--- src/rtl/ft245_pkg.sv ---
// rtl/ft245_pkg.sv - shared constants and FSM encoding for the FT245 synchronous FIFO link
// Used by both the transmit and receive blocks of the FT chip interface.
package ft245_pkg;

    localparam int FT_BUS_W = 8;
    localparam int COUNT_W  = 32;

    typedef enum logic {
        ST_IDLE   = 1'b0,
        ST_ACTIVE = 1'b1
    } ft_state_t;

    // Pointer width for a power-of-2 FIFO: index bits plus one wrap flag.
    function automatic int ft_ptr_w(input int depth);
        return $clog2(depth) + 1;
    endfunction

endpackage

--- src/rtl/ft245_tx_fifo.sv ---
// rtl/ft245_tx_fifo.sv - synchronous byte FIFO with registered read data
// Ports:
//   clk, rst_n     clock, asynchronous active-low reset
//   i_push         write i_push_data (ignored when full)
//   i_push_data    write data
//   i_pop          load the head entry into o_pop_data (ignored when empty)
//   o_pop_data     registered read data; holds until the next pop
//   o_full/o_empty status flags
//   o_level        entries held in the memory (o_pop_data not included)
module ft245_tx_fifo
    import ft245_pkg::*;
#(
    parameter int DEPTH = 16,
    parameter int DW    = FT_BUS_W
) (
    input  logic                    clk,
    input  logic                    rst_n,
    input  logic                    i_push,
    input  logic [DW-1:0]           i_push_data,
    input  logic                    i_pop,
    output logic [DW-1:0]           o_pop_data,
    output logic                    o_full,
    output logic                    o_empty,
    output logic [$clog2(DEPTH):0]  o_level
);

    localparam int AW = $clog2(DEPTH);
    localparam int PW = ft_ptr_w(DEPTH);

    logic [DW-1:0] r_mem [DEPTH];
    logic [PW-1:0] r_wr_ptr;
    logic [PW-1:0] r_rd_ptr;
    logic [DW-1:0] r_pop_data;

    logic          w_full;
    logic          w_empty;
    logic          w_do_push;
    logic          w_do_pop;

    // Same index with opposite wrap flags means the writer is a full lap ahead.
    assign w_full    = (r_wr_ptr[AW] != r_rd_ptr[AW]) &&
                       (r_wr_ptr[AW-1:0] == r_rd_ptr[AW-1:0]);
    assign w_empty   = (r_wr_ptr == r_rd_ptr);
    assign w_do_push = i_push && !w_full;
    assign w_do_pop  = i_pop && !w_empty;

    // Storage is not reset; emptiness is defined by the pointers alone.
    always_ff @(posedge clk) begin
        if (w_do_push) begin
            r_mem[r_wr_ptr[AW-1:0]] <= i_push_data;
        end
    end

    always_ff @(posedge clk or negedge rst_n) begin
        if (!rst_n) begin
            r_wr_ptr   <= '0;
            r_rd_ptr   <= '0;
            r_pop_data <= '0;
        end else begin
            if (w_do_push) begin
                r_wr_ptr <= r_wr_ptr + 1'b1;
            end
            // A pop only reads an entry written on an earlier edge, so there is
            // no same-cycle write-to-read bypass.
            if (w_do_pop) begin
                r_pop_data <= r_mem[r_rd_ptr[AW-1:0]];
                r_rd_ptr   <= r_rd_ptr + 1'b1;
            end
        end
    end

    assign o_pop_data = r_pop_data;
    assign o_full     = w_full;
    assign o_empty    = w_empty;
    assign o_level    = r_wr_ptr - r_rd_ptr;

endmodule

--- src/rtl/ft245_sync_tx.sv ---
// rtl/ft245_sync_tx.sv - FT232H/FT2232H synchronous 245 FIFO transmit path (FPGA -> host)
// Optional feature macro: FT245_TX_SIWU_EN (send-immediate strobe after an idle drain).
// Ports:
//   clk       FT-supplied 60 MHz clock
//   rst_n     asynchronous active-low reset
//   s_data    byte from FPGA logic; taken when s_valid && s_ready at posedge
//   s_valid   s_data valid
//   s_ready   buffer can accept a byte
//   txe_n     FT TXE#, low when the FT can accept a byte
//   ft_data   byte driven onto the FT data bus
//   data_oe   this block owns the bus (equals ~wr_n)
//   wr_n      FT WR#, low while ft_data holds a byte to write
//   siwu_n    FT SIWU#, one-cycle low pulse after a drain (constant 1 without the macro)
//   level     bytes in the buffer, excluding the ft_data register
//   tx_count  bytes accepted by the FT since reset, wrapping
module ft245_sync_tx
    import ft245_pkg::*;
#(
    parameter int FIFO_DEPTH = 16,
    parameter int SIWU_IDLE  = 8
) (
    input  logic                          clk,
    input  logic                          rst_n,
    input  logic [FT_BUS_W-1:0]           s_data,
    input  logic                          s_valid,
    output logic                          s_ready,
    input  logic                          txe_n,
    output logic [FT_BUS_W-1:0]           ft_data,
    output logic                          data_oe,
    output logic                          wr_n,
    output logic                          siwu_n,
    output logic [$clog2(FIFO_DEPTH):0]   level,
    output logic [COUNT_W-1:0]            tx_count
);

    ft_state_t            r_state;
    ft_state_t            w_state_nxt;
    logic                 r_ready_en;
    logic [COUNT_W-1:0]   r_tx_count;

    logic                 w_push;
    logic                 w_pop;
    logic                 w_taken;
    logic                 w_full;
    logic                 w_empty;
    logic [FT_BUS_W-1:0]  w_ft_data;

    // The FIFO's registered read port is the ft_data output register.
    ft245_tx_fifo #(
        .DEPTH (FIFO_DEPTH),
        .DW    (FT_BUS_W)
    ) u_fifo (
        .clk         (clk),
        .rst_n       (rst_n),
        .i_push      (w_push),
        .i_push_data (s_data),
        .i_pop       (w_pop),
        .o_pop_data  (w_ft_data),
        .o_full      (w_full),
        .o_empty     (w_empty),
        .o_level     (level)
    );

    // s_ready stays low through reset and rises on the first edge after it.
    always_ff @(posedge clk or negedge rst_n) begin
        if (!rst_n) begin
            r_ready_en <= 1'b0;
        end else begin
            r_ready_en <= 1'b1;
        end
    end

    assign s_ready = r_ready_en && !w_full;
    assign w_push  = s_valid && s_ready;

    always_ff @(posedge clk or negedge rst_n) begin
        if (!rst_n) begin
            r_state <= ST_IDLE;
        end else begin
            r_state <= w_state_nxt;
        end
    end

    // In ACTIVE the byte on ft_data is taken whenever txe_n is low; the next
    // byte is popped in the same cycle so back-to-back writes run at 1 B/clk.
    always_comb begin
        w_state_nxt = r_state;
        w_pop       = 1'b0;
        w_taken     = 1'b0;
        case (r_state)
            ST_IDLE: begin
                if (!txe_n && !w_empty) begin
                    w_pop       = 1'b1;
                    w_state_nxt = ST_ACTIVE;
                end
            end
            ST_ACTIVE: begin
                if (!txe_n) begin
                    w_taken = 1'b1;
                    if (!w_empty) begin
                        w_pop = 1'b1;
                    end else begin
                        w_state_nxt = ST_IDLE;
                    end
                end
            end
            default: begin
                w_state_nxt = ST_IDLE;
            end
        endcase
    end

    always_ff @(posedge clk or negedge rst_n) begin
        if (!rst_n) begin
            r_tx_count <= '0;
        end else if (w_taken) begin
            r_tx_count <= r_tx_count + 1'b1;
        end
    end

    assign wr_n     = (r_state != ST_ACTIVE);
    assign data_oe  = (r_state == ST_ACTIVE);
    assign ft_data  = w_ft_data;
    assign tx_count = r_tx_count;

`ifdef FT245_TX_SIWU_EN
    localparam int IW = $clog2(SIWU_IDLE + 1);

    logic          r_siwu_armed;
    logic [IW-1:0] r_idle_cnt;
    logic          r_siwu_n;

    // Armed only by the ACTIVE->IDLE transition, which implies at least one
    // byte went out and the buffer is empty. A push always disarms.
    always_ff @(posedge clk or negedge rst_n) begin
        if (!rst_n) begin
            r_siwu_armed <= 1'b0;
            r_idle_cnt   <= '0;
            r_siwu_n     <= 1'b1;
        end else begin
            r_siwu_n <= 1'b1;
            if (w_push) begin
                r_siwu_armed <= 1'b0;
                r_idle_cnt   <= '0;
            end else if (r_state == ST_ACTIVE && w_state_nxt == ST_IDLE) begin
                r_siwu_armed <= 1'b1;
                r_idle_cnt   <= '0;
            end else if (r_siwu_armed && r_state == ST_IDLE && w_empty) begin
                if (r_idle_cnt == IW'(SIWU_IDLE - 1)) begin
                    r_siwu_n     <= 1'b0;
                    r_siwu_armed <= 1'b0;
                    r_idle_cnt   <= '0;
                end else begin
                    r_idle_cnt <= r_idle_cnt + 1'b1;
                end
            end
        end
    end

    assign siwu_n = r_siwu_n;
`else
    assign siwu_n = 1'b1;
`endif

endmodule
--- config.mk ---
export PLATFORM = ihp-sg13g2
export DESIGN_NAME = ft245_sync_tx
export DESIGN_NICKNAME = d
export VERILOG_FILES = /design/src/rtl/ft245_pkg.sv /design/src/rtl/ft245_tx_fifo.sv /design/src/rtl/ft245_sync_tx.sv
export SDC_FILE = /design/constraint.sdc
export NUM_CORES = 1
export LEC_CHECK = 0
export BUFFER_PORTS_ARGS = -buffer_cell sg13g2_buf_2
export CAP_MARGIN = 10
export CORE_UTILIZATION = 42
export DETAILED_ROUTE_END_ITERATION = 8
export GPL_TIMING_DRIVEN = 0
export MAX_ROUTING_LAYER = Metal4
export REMOVE_ABC_BUFFERS = 1
export SLEW_MARGIN = 20
export SYNTH_ARGS = -nofsm -noshare
export SYNTH_HDL_FRONTEND = slang
export SYNTH_SLANG_ARGS = --single-unit
--- constraint.sdc ---
create_clock -name clk -period 2.2 [get_ports clk]
set_clock_uncertainty 0.2 [all_clocks]
set_input_delay 0.22 -clock clk [delete_from_list [all_inputs] [get_ports clk]]
set_output_delay 0.22 -clock clk [all_outputs]
set_load 0.01 [all_outputs]
# After elaboration in Yosys (flattened, before gate mapping)
# Memory sizes are Yosys's and may differ from the RTL's. A register that Yosys moved wholly into a read port is not among the register bits.
# Index checks and enable logic that the tools add are counted.
[totals]
reg_bits = 44
latchBits = 0
ram_bits = 128
rom_bits = 0
input_bits = 12
elab_cells = 34
mem_count = 1
[mem_list]
columns = ["memory", "depth", "width", "read_ports", "rd_ports_with_merged_regs", "write_ports", "line", "rtl"]
rows = [
  ["u_fifo.r_mem", 16, 8, 1, 1, 1, "ft245_tx_fifo.sv:30", "logic [DW-1:0] r_mem [DEPTH];"],
]
[classes]
add_sub_neg = 4
mul = 0
n_div = 0
n_lt_le_gt_ge = 0
n_eq_ne = 3
shift = 0
n_mux = 10
bitwise_logic = 1
n_reduce_logical = 10
[ops]
columns = ["cell", "count"]
rows = [
  ["$add 32x1->32 const B", 1],
  ["$add 5x1->5 const B", 2],
  ["$mux 1", 8],
  ["$logic_and 1x1->1", 6],
  ["$eq 5x5->1", 1],
  ["$sub 5x5->5", 1],
  ["$eq 4x4->1", 1],
  ["$logic_not 1->1", 4],
  ["$pmux 1 s2", 2],
  ["$ne 1x1->1", 1],
  ["$not 1->1", 1],
]

# Logic depth before layout (Yosys ltp)
# Gate-level depths: netlist of run 1.
[depth]
word_depth = 8
mapped_depth = 8

# By module
# Synthesis of run 1 repeated with hierarchy kept, for this count alone.
[hier_totals]
hier_cells = 606
area_unflattened_um2 = 15244.0
[modules_own_cells]
columns = ["module", "instances", "cells_per_inst", "area_per_inst_um2"]
rows = [
  ["ft245_tx_fifo", 1, 471, 12460.7],
  ["ft245_sync_tx", 1, 135, 2783.3],
]

# Worst setup path after synthesis of run 1
# No wires, ideal clock.
[synth_path]
kind = "flip-flop to flip-flop"
startpoint = "register r_state, in the netlist data_oe"
endpoint = "register r_tx_count[26], in the netlist tx_count[26]"
arrival_ns = 1.180
t_required_ns = 1.877
slack_ns = 0.697
path_stages_with_launch = 8
path_buffers = 2
path_cell_list = "dfrbpq_1 > nand3b_1 > buf_4 > nor4_2 > and4_1 > buf_8 > nand4_1 > xnor2_1"
[synth_between]
elab_chain_cells = 1
[synth_lines]
columns = ["element", "line", "rtl"]
rows = [
  ["start, declared", "ft245_sync_tx.sv:36", "ft_state_t r_state;"],
  ["start signal, assigned", "ft245_sync_tx.sv:80", "r_state <= w_state_nxt;"],
  ["$mux 1", "ft245_sync_tx.sv:90", "case (r_state)"],
  ["end signal, assigned", "ft245_sync_tx.sv:117", "r_tx_count <= r_tx_count + 1'b1;"],
  ["end, declared", "ft245_sync_tx.sv:39", "logic [COUNT_W-1:0] r_tx_count;"],
]
# No other way between the ends.
# A chain may end at the register's enable or synchronous reset.

# Final worst setup path of run 1
[layout_path]
startpoint = "register u_fifo.r_rd_ptr[0]"
endpoint = "output level[4]"
[layout_between]
elab_chain_cells = 1
[layout_lines]
columns = ["element", "line", "rtl"]
rows = [
  ["start, declared", "ft245_tx_fifo.sv:32", "logic [PW-1:0] r_rd_ptr;"],
  ["start signal, assigned", "ft245_tx_fifo.sv:67", "r_rd_ptr <= r_rd_ptr + 1'b1;"],
  ["$sub 5x5->5", "ft245_tx_fifo.sv:75", "assign o_level = r_wr_ptr - r_rd_ptr;"],
  ["end, declared", "ft245_sync_tx.sv:32", "output logic [$clog2(FIFO_DEPTH):0] level,"],
]
# No other way between the ends.

==> flow_summary.json, run 1 <==
{
  "cp_slowest_cell": "dfrbpq_2",
  "leakage_nw": 1180,
  "syn2layout_area_growth_pct": 21.5,
  "grt_use_total": 0.101,
  "min-delay-start": "s_data[7]",
  "vias": 5136,
  "ys_top_cells_by_area": "dfrbpq_1, mux2_1, mux4_1",
  "cp_startpoint_kind": "register",
  "clk_transition_reported_paths_ns": 0.03,
  "hold_path_class": "input pin to register",
  "synthDominantCellAreaShare": 0.584,
  "result_of_the_run": "complete, but fails checks",
  "rrSetupSlack_ns": 0.30,
  "chipHeight_um": 225,
  "tritoncts": "built",
  "worst-r2r-cell-count": 7,
  "drt_iter0_drc": 195,
  "synth_top_cell_by_area": "dfrbpq_1",
  "chipWidth_um": 225,
  "vdd_ir_drop_max_mv": 19.1,
  "synth-main-ff-cell": "dfrbpq_1",
  "timing.critical_path.fanout_max": 8,
  "detail_route.wl_per_cell_um": 31.9,
  "placed_cells": 780,
  "post_place_setup_slack_ns": -0.969,
  "critical-path-max-stage-delay_ns": 0.29,
  "drt_pre_antenna_iters": 4,
  "fin_nets": 858,
  "r2r_start": "u_fifo.r_rd_ptr[0]$_DFFE_PN0P_",
  "fmax_mhz": 486,
  "power.density_cell_area_nw_per_um2": 695,
  "grt_pass1_vias": 5614,
  "half_perimeter_wire_length_of_the_detailed_placement_result_um": 20000,
  "synth.distinct_cells": 32,
  "timing.final.crit_period_ns": 2.06,
  "ratio_of_cells_with_drive_above_1_in_the_final_layout": 0.160,
  "clk_path_buf_depth": 3,
  "insertedDiodeCount": 0,
  "rows": 49,
  "crit_family": "buffers and inverters",
  "syn_avg_cell_area_um2": 25.3,
  "fp.dieArea_um2": 50500,
  "clock-root-buffer": "buf_8",
  "failed_checks": "fanout limit",
  "min_delay_worst_endpoint": "u_fifo.r_mem[11][7]$_DFFE_PP_",
  "floorplan.initialDensity": 0.431,
  "synth-seq-area-share": 0.584,
  "postRouteWirelength_um": 27300,
  "slew_viol_final": 0,
  "timing.slew.headroom": 0.792,
  "yosys_warnings": 1,
  "antenna_found_initial": 0,
  "place.gp.congestion": 0.660,
  "finish.cell_count_without_fillers": 856,
  "globalRoute.totalOverflow": 0,
  "vias_per_cell": 6.00,
  "maxCapViolCount": 0,
  "worst_ep_arrival_ns": 1.64,
  "cts_htree_levels": 5,
  "grt_max_degree": 17,
  "ys_seq_elements": 180,
  "number_of_max_fanout_violations_in_the_final_report": 1,
  "drcViolationCount": 0,
  "i_o_pin_count": 61,
  "final_setup_vio_count": 0,
  "crit-reg2reg-capture": "u_fifo.r_rd_ptr[4]$_DFFE_PN0P_",
  "postSynthCellCount": 597,
  "grt_pass1_wl_um": 42100,
  "hold_path_depth": 3,
  "portBuffers": 59,
  "antenna_left": 0,
  "core_region_area_um2": 35000,
  "cp_cell_sequence": "buf_4 -> nor2b_2 -> a21o_1 -> nand3_1 -> nand3b_1 -> xnor2_1 -> buf_2",
  "postLayoutSetupSlackWorst_ns": 0.143,
  "critPathKind": "register to output pin",
  "nWellTaps": 0,
  "worst_slew_pin_slew_ns": 0.521,
  "number_of_hold_violations_in_the_final_report": 0,
  "final.fill_count": 1776,
  "critPathCaptureType": "output pin",
  "final_min_period_over_clock_period": 0.935,
  "required_ns": 1.78,
  "cts_sink_count": 180,
  "critical_path.n_buffers_inverters": 2,
  "insertion_delay_ns": 0.37,
  "rsz0062_at_grt": "false",
  "synth.cell_area_um2": 15100,
  "numCtsBuffers": 49
}
## worst reg2reg max path: cells and delay by family, from the launching register on
family          cells  stage delay (ns)
compound gates      1             0.20
xor+xnor            2             0.23
buf+inv             2             0.51
flops               1             0.29
simple gates        2             0.35
## repair_timing
item,4_1_cts,5_1_grt
endpoints found under the hold margin,5,0
resized for setup,10,3
endpoints found under the setup margin,147,3
pin swaps,10,1
hold buffers,2,0
setup buffers,15,1
## flip-flops by register name, indices dropped and copies added (netlist names)
| signal | cells |
|---|---|
| u_fifo.o_pop_data | 8 |
| u_fifo.r_mem | 128 |
| u_fifo.r_wr_ptr | 5 |
| data_oe | 1 |
| r_ready_en | 1 |
| tx_count | 32 |
| u_fifo.r_rd_ptr | 5 |
## how the worst max path moves through the flow
stage	startpoint	endpoint	cells after the start
after detailed placement	u_fifo.r_rd_ptr[0]$_DFFE_PN0P_	u_fifo.r_mem[8][6]$_DFFE_PP_	7
after global routing	u_fifo.r_rd_ptr[0]$_DFFE_PN0P_	level[4]	7
after global placement	u_fifo.r_rd_ptr[0]$_DFFE_PN0P_	u_fifo.r_mem[7][3]$_DFFE_PP_	5
final	u_fifo.r_rd_ptr[0]$_DFFE_PN0P_	level[4]	7
after floorplan	u_fifo.r_rd_ptr[0]$_DFFE_PN0P_	u_fifo.r_mem[5][0]$_DFFE_PP_	5
after CTS	u_fifo.r_rd_ptr[0]$_DFFE_PN0P_	s_ready	7
## per-layer routing
metal | routed length (um) | GRT usage
Metal5 | 0 | -
Metal3 | 12600 | 0.120
Metal2 | 14400 | 0.175
Metal4 | 362 | 0.00165
## power breakdown
part	switching (mW)	internal, mW
Combinational	1.27	1.75
Sequential	0.453	6.07
Clock	1.04	2.17
## cells by family (layout without fill, tap and decap cells)
group	Yosys count	after routing	synth area share
flip-flops	180	180	0.584
multiplexers	168	168	0.244
AND/OR/NAND/NOR	112	112	0.0691
buffers and inverters	62	192	0.0371
XOR/XNOR	51	51	0.0490
AO/OA/AOI/OAI	23	23	0.0165
other	1	130	0.000480
## per-stage QoR
step                power, mW  hold WS, ns  TNS (ns)  area, um2  utilization
floorplan                8.65       0.0684    -54.11      15500            -
global placement         9.54       0.0729   -221.20      16000        0.458
detailed placement       9.54       0.0761    -68.41      16400        0.469
CTS                      12.8       0.0146         0      18300        0.523
global route             13.3       0.0283         0      18300        0.524
finish                   12.8       0.0299         0      18300        0.524
## synth_stat cells (all sizes together) (3+ instances only)
cell and instances:
nand2b 6, buf 58, o21ai 3, inv 4
mux4 32, nor3 3, dfrbpq 180, nor2 12
nand4 9, xnor2 41, nor4 7, a22oi 16
and3 5, and4 4, nand2 28, nand3 20
mux2 136, xor2 10, and2 8, nor2b 7
## layout make-up
| type | instances | area, um2 | share of cell area |
|---|---|---|---|
| Sequential cell | 180 | 8820 | 0.481 |
| Multi-Input combinational cell | 354 | 5790 | 0.315 |
| Clock buffer | 49 | 1500 | 0.0820 |
| Timing Repair Buffer | 127 | 1210 | 0.0658 |
| Tie cell | 130 | 943 | 0.0514 |
| Clock inverter | 12 | 65.3 | 0.00356 |
| Inverter | 4 | 21.8 | 0.00119 |
## cell usage in the layout, fill, tap and decap left out
cell type	netlist	routed
nand2_1	28	28
buf_8	1	39
nor4_1	6	1
nand4_1	9	9
buf_2	20	61
nand2b_1	5	5
o21ai_1	3	3
a22oi_1	16	16
mux4_1	32	32
nor2b_1	5	4
and2_1	8	8
inv_1	4	16
nand3_1	20	20
or2_1	1	1
a221oi_1	1	1
nor2_1	12	12
buf_4	9	8
buf_1	28	50
nor3_2	0	1
a21o_1	2	2
nor4_2	1	6
nor3_1	3	2
dlygate4sd3_1	0	2
dfrbpq_2	0	2
xor2_1	10	10
a21oi_1	1	1
and4_1	4	4
nand3b_1	2	2
buf_16	0	16
mux2_1	136	136
dfrbpq_1	180	178
xnor2_1	41	41
nor2b_2	2	3
nand2b_2	1	1
tiehi	1	130
and3_1	5	5
(Power assumes the default switching activity.)
==> inputs of run 2 (changes only) <==
CTS_BUF_LIST = sg13g2_buf_4 sg13g2_buf_8   (was default)
==> flow_summary.json, run 2 (synthesis gave the netlist of run 1 again) <==
{
  "p_sw_mw": 2.68,
  "antenna_left": 0,
  "cp_slowest_cell": "dfrbpq_2",
  "cts_htree_levels": 5,
  "postPlaceCellArea_um2": 16400,
  "worst-r2r-cell-count": 7,
  "leakage_nw": 1190,
  "seq_power_share": 0.537,
  "r2r_start": "u_fifo.r_rd_ptr[0]$_DFFE_PN0P_",
  "drt_iter0_drc": 202,
  "chipHeight_um": 225,
  "grtUsagemetal4": 0.00121,
  "postRouteWirelength_um": 27300,
  "ratio_of_cells_with_drive_above_1_in_the_final_layout": 0.159,
  "critPathKind": "register to output pin",
  "i_o_pin_count": 61,
  "rows": 49,
  "timing.slew.headroom": 0.791,
  "min-delay-start": "tx_count[31]$_DFFE_PN0P_",
  "clock-root-buffer": "buf_8",
  "required_ns": 1.78,
  "portBuffers": 59,
  "wl_metal4_um": 458,
  "final_min_period_over_clock_period": 0.931,
  "drt_pre_antenna_iters": 4,
  "vias_per_cell": 6.00,
  "half_perimeter_wire_length_of_the_detailed_placement_result_um": 20000,
  "internal-power_mw": 9.46,
  "antenna_found_initial": 0,
  "grt_use_total": 0.101,
  "insertedDiodeCount": 0,
  "layout.cells.most_common_list": "dfrbpq_1, mux2_1, tiehi, buf_2, buf_8",
  "power.density_cell_area_nw_per_um2": 674,
  "worst_ep_arrival_ns": 1.63,
  "syn2layout_area_growth_pct": 19.1,
  "power.clock.fraction": 0.214,
  "hold_path_class": "register to register",
  "grt_max_degree": 17,
  "fmax_mhz": 488,
  "chipWidth_um": 225,
  "insertion_delay_ns": 0.31,
  "swShare": 0.221,
  "slew_viol_final": 0,
  "nWellTaps": 0,
  "layout.cells.most_common": "dfrbpq_1",
  "number_of_hold_violations_in_the_final_report": 0,
  "hold_path_depth": 1,
  "worst_slew_pin_slew_ns": 0.525,
  "use_metal3": 0.119,
  "cts_sink_count": 180,
  "critical-path-max-stage-delay_ns": 0.29,
  "tritoncts": "built",
  "fin_nets": 858,
  "final.fill_count": 1811,
  "top_usage_layer": "Metal2",
  "grt_pass1_wl_um": 42000,
  "timing.critical_path.fanout_max": 8,
  "numCtsBuffers": 49,
  "timing.final.crit_period_ns": 2.05,
  "vdd_ir_drop_max_mv": 12.6,
  "place.gp.congestion": 0.660,
  "critPathCaptureType": "output pin",
  "fp.dieArea_um2": 50500,
  "area_of_all_placed_cells_without_fillers_um2": 18000,
  "cp_startpoint_kind": "register",
  "min_delay_worst_endpoint": "tx_count[31]$_DFFE_PN0P_",
  "number_of_max_fanout_violations_in_the_final_report": 1,
  "metal3WireLength_um": 12600,
  "wirelength_metal2_um": 14200,
  "clk_path_buf_depth": 3,
  "result_of_the_run": "complete, but fails checks",
  "total_power_mw": 12.1,
  "use_metal2": 0.177,
  "rsz0062_at_grt": "false",
  "largest_register_ffs": 128,
  "detail_route.wl_per_cell_um": 31.9,
  "combPwrFrac": 0.248,
  "final_setup_vio_count": 0,
  "rrSetupSlack_ns": 0.30,
  "clk_transition_reported_paths_ns": 0.03,
  "failed_checks": "fanout limit",
  "core_region_area_um2": 35000,
  "grt_pass1_vias": 5619,
  "crit-reg2reg-capture": "u_fifo.r_rd_ptr[3]$_DFFE_PN0P_",
  "cp_cell_sequence": "buf_4 -> nor2b_1 -> a21o_1 -> nand3_1 -> nand3b_1 -> xnor2_1 -> buf_2",
  "vias": 5140,
  "floorplan.initialDensity": 0.431,
  "maxCapViolCount": 0,
  "drcViolationCount": 0,
  "globalRoute.totalOverflow": 0
}
## run 2: changes by cell type in the layout (fill, tap and decap cells not counted)
| cell | previous run | this run |
|---|---|---|
| buf_8 | 39 | 55 |
| nor2b_1 | 4 | 5 |
| nor2b_2 | 3 | 2 |
| buf_16 | 16 | 0 |
## run 2: power groups by stage
| stage | registers [mW] | logic, mW | clock network, mW |
|---|---|---|---|
| CTS | 6.51 | 3.07 | 2.61 |
| detailed placement | 6.52 | 3.03 | 0 |
| global route | 6.61 | 3.26 | 2.76 |
| global placement | 6.78 | 2.76 | 0 |
| finish | 6.52 | 3.01 | 2.60 |
| floorplan | 6.60 | 2.05 | 0 |
## run 2: stage by stage
| stage | hold slack, ns | instances | utilization | setup WS [ns] | TNS, ns |
|---|---|---|---|---|---|
| after floorplan | 0.0684 | 668 | - | -0.597 | -54.11 |
| after global placement | 0.0729 | 727 | 0.458 | -2.02 | -221.20 |
| after detailed placement | 0.0761 | 780 | 0.469 | -0.969 | -68.41 |
| after CTS | 0.0822 | 856 | 0.514 | 0.0231 | 0 |
| after global routing | 0.0935 | 856 | 0.514 | 0.0207 | 0 |
| final | 0.0820 | 856 | 0.514 | 0.153 | 0 |
## run 2: final cells by class
class                      instances  area (um2)  share of cell area
clock buffer                      49        1160              0.0642
clock inverter                    12        65.3             0.00363
inverter                           4        21.8             0.00121
multi-input combinational        354        5780               0.321
sequential                       180        8820               0.490
tie                              130         943              0.0524
timing repair buffer             127        1210              0.0670
## run 2: critical path, delay by kind of cell, from the launching register on
kind / cells / cell delay, ns
flip-flops: 1 / 0.29
AO/OA/AOI/OAI: 1 / 0.21
AND/OR/NAND/NOR: 3 / 0.38
XOR/XNOR: 1 / 0.10
buffers and inverters: 2 / 0.34
## run 2: worst max-delay path by stage
stage / start / to / slack (ns)
2_1_floorplan: u_fifo.r_rd_ptr[0]$_DFFE_PN0P_ / u_fifo.r_mem[5][0]$_DFFE_PP_ / -0.60
3_3_place_gp: u_fifo.r_rd_ptr[0]$_DFFE_PN0P_ / u_fifo.r_mem[7][3]$_DFFE_PP_ / -2.02
3_5_place_dp: u_fifo.r_rd_ptr[0]$_DFFE_PN0P_ / u_fifo.r_mem[8][6]$_DFFE_PP_ / -0.97
4_1_cts: u_fifo.r_rd_ptr[1]$_DFFE_PN0P_ / s_ready / 0.02
5_1_grt: u_fifo.r_rd_ptr[0]$_DFFE_PN0P_ / level[4] / 0.02
6_report: u_fifo.r_rd_ptr[0]$_DFFE_PN0P_ / level[4] / 0.15
## run 2: per-layer routing
metal | part of all wire | vias up
Metal5 | 0 | -
Metal2 | 0.52 | 2384
Metal3 | 0.46 | 59
Metal1 | - | 2697
Metal4 | 0.017 | 0
## run 2: timing repair
action | in CTS | in global routing
pin swaps | 10 | 1
gates resized for setup | 10 | 2
setup buffers | 15 | 1
hold buffers | 2 | 0
hold endpoints to repair | 3 | 0
setup endpoints to repair | 147 | 2
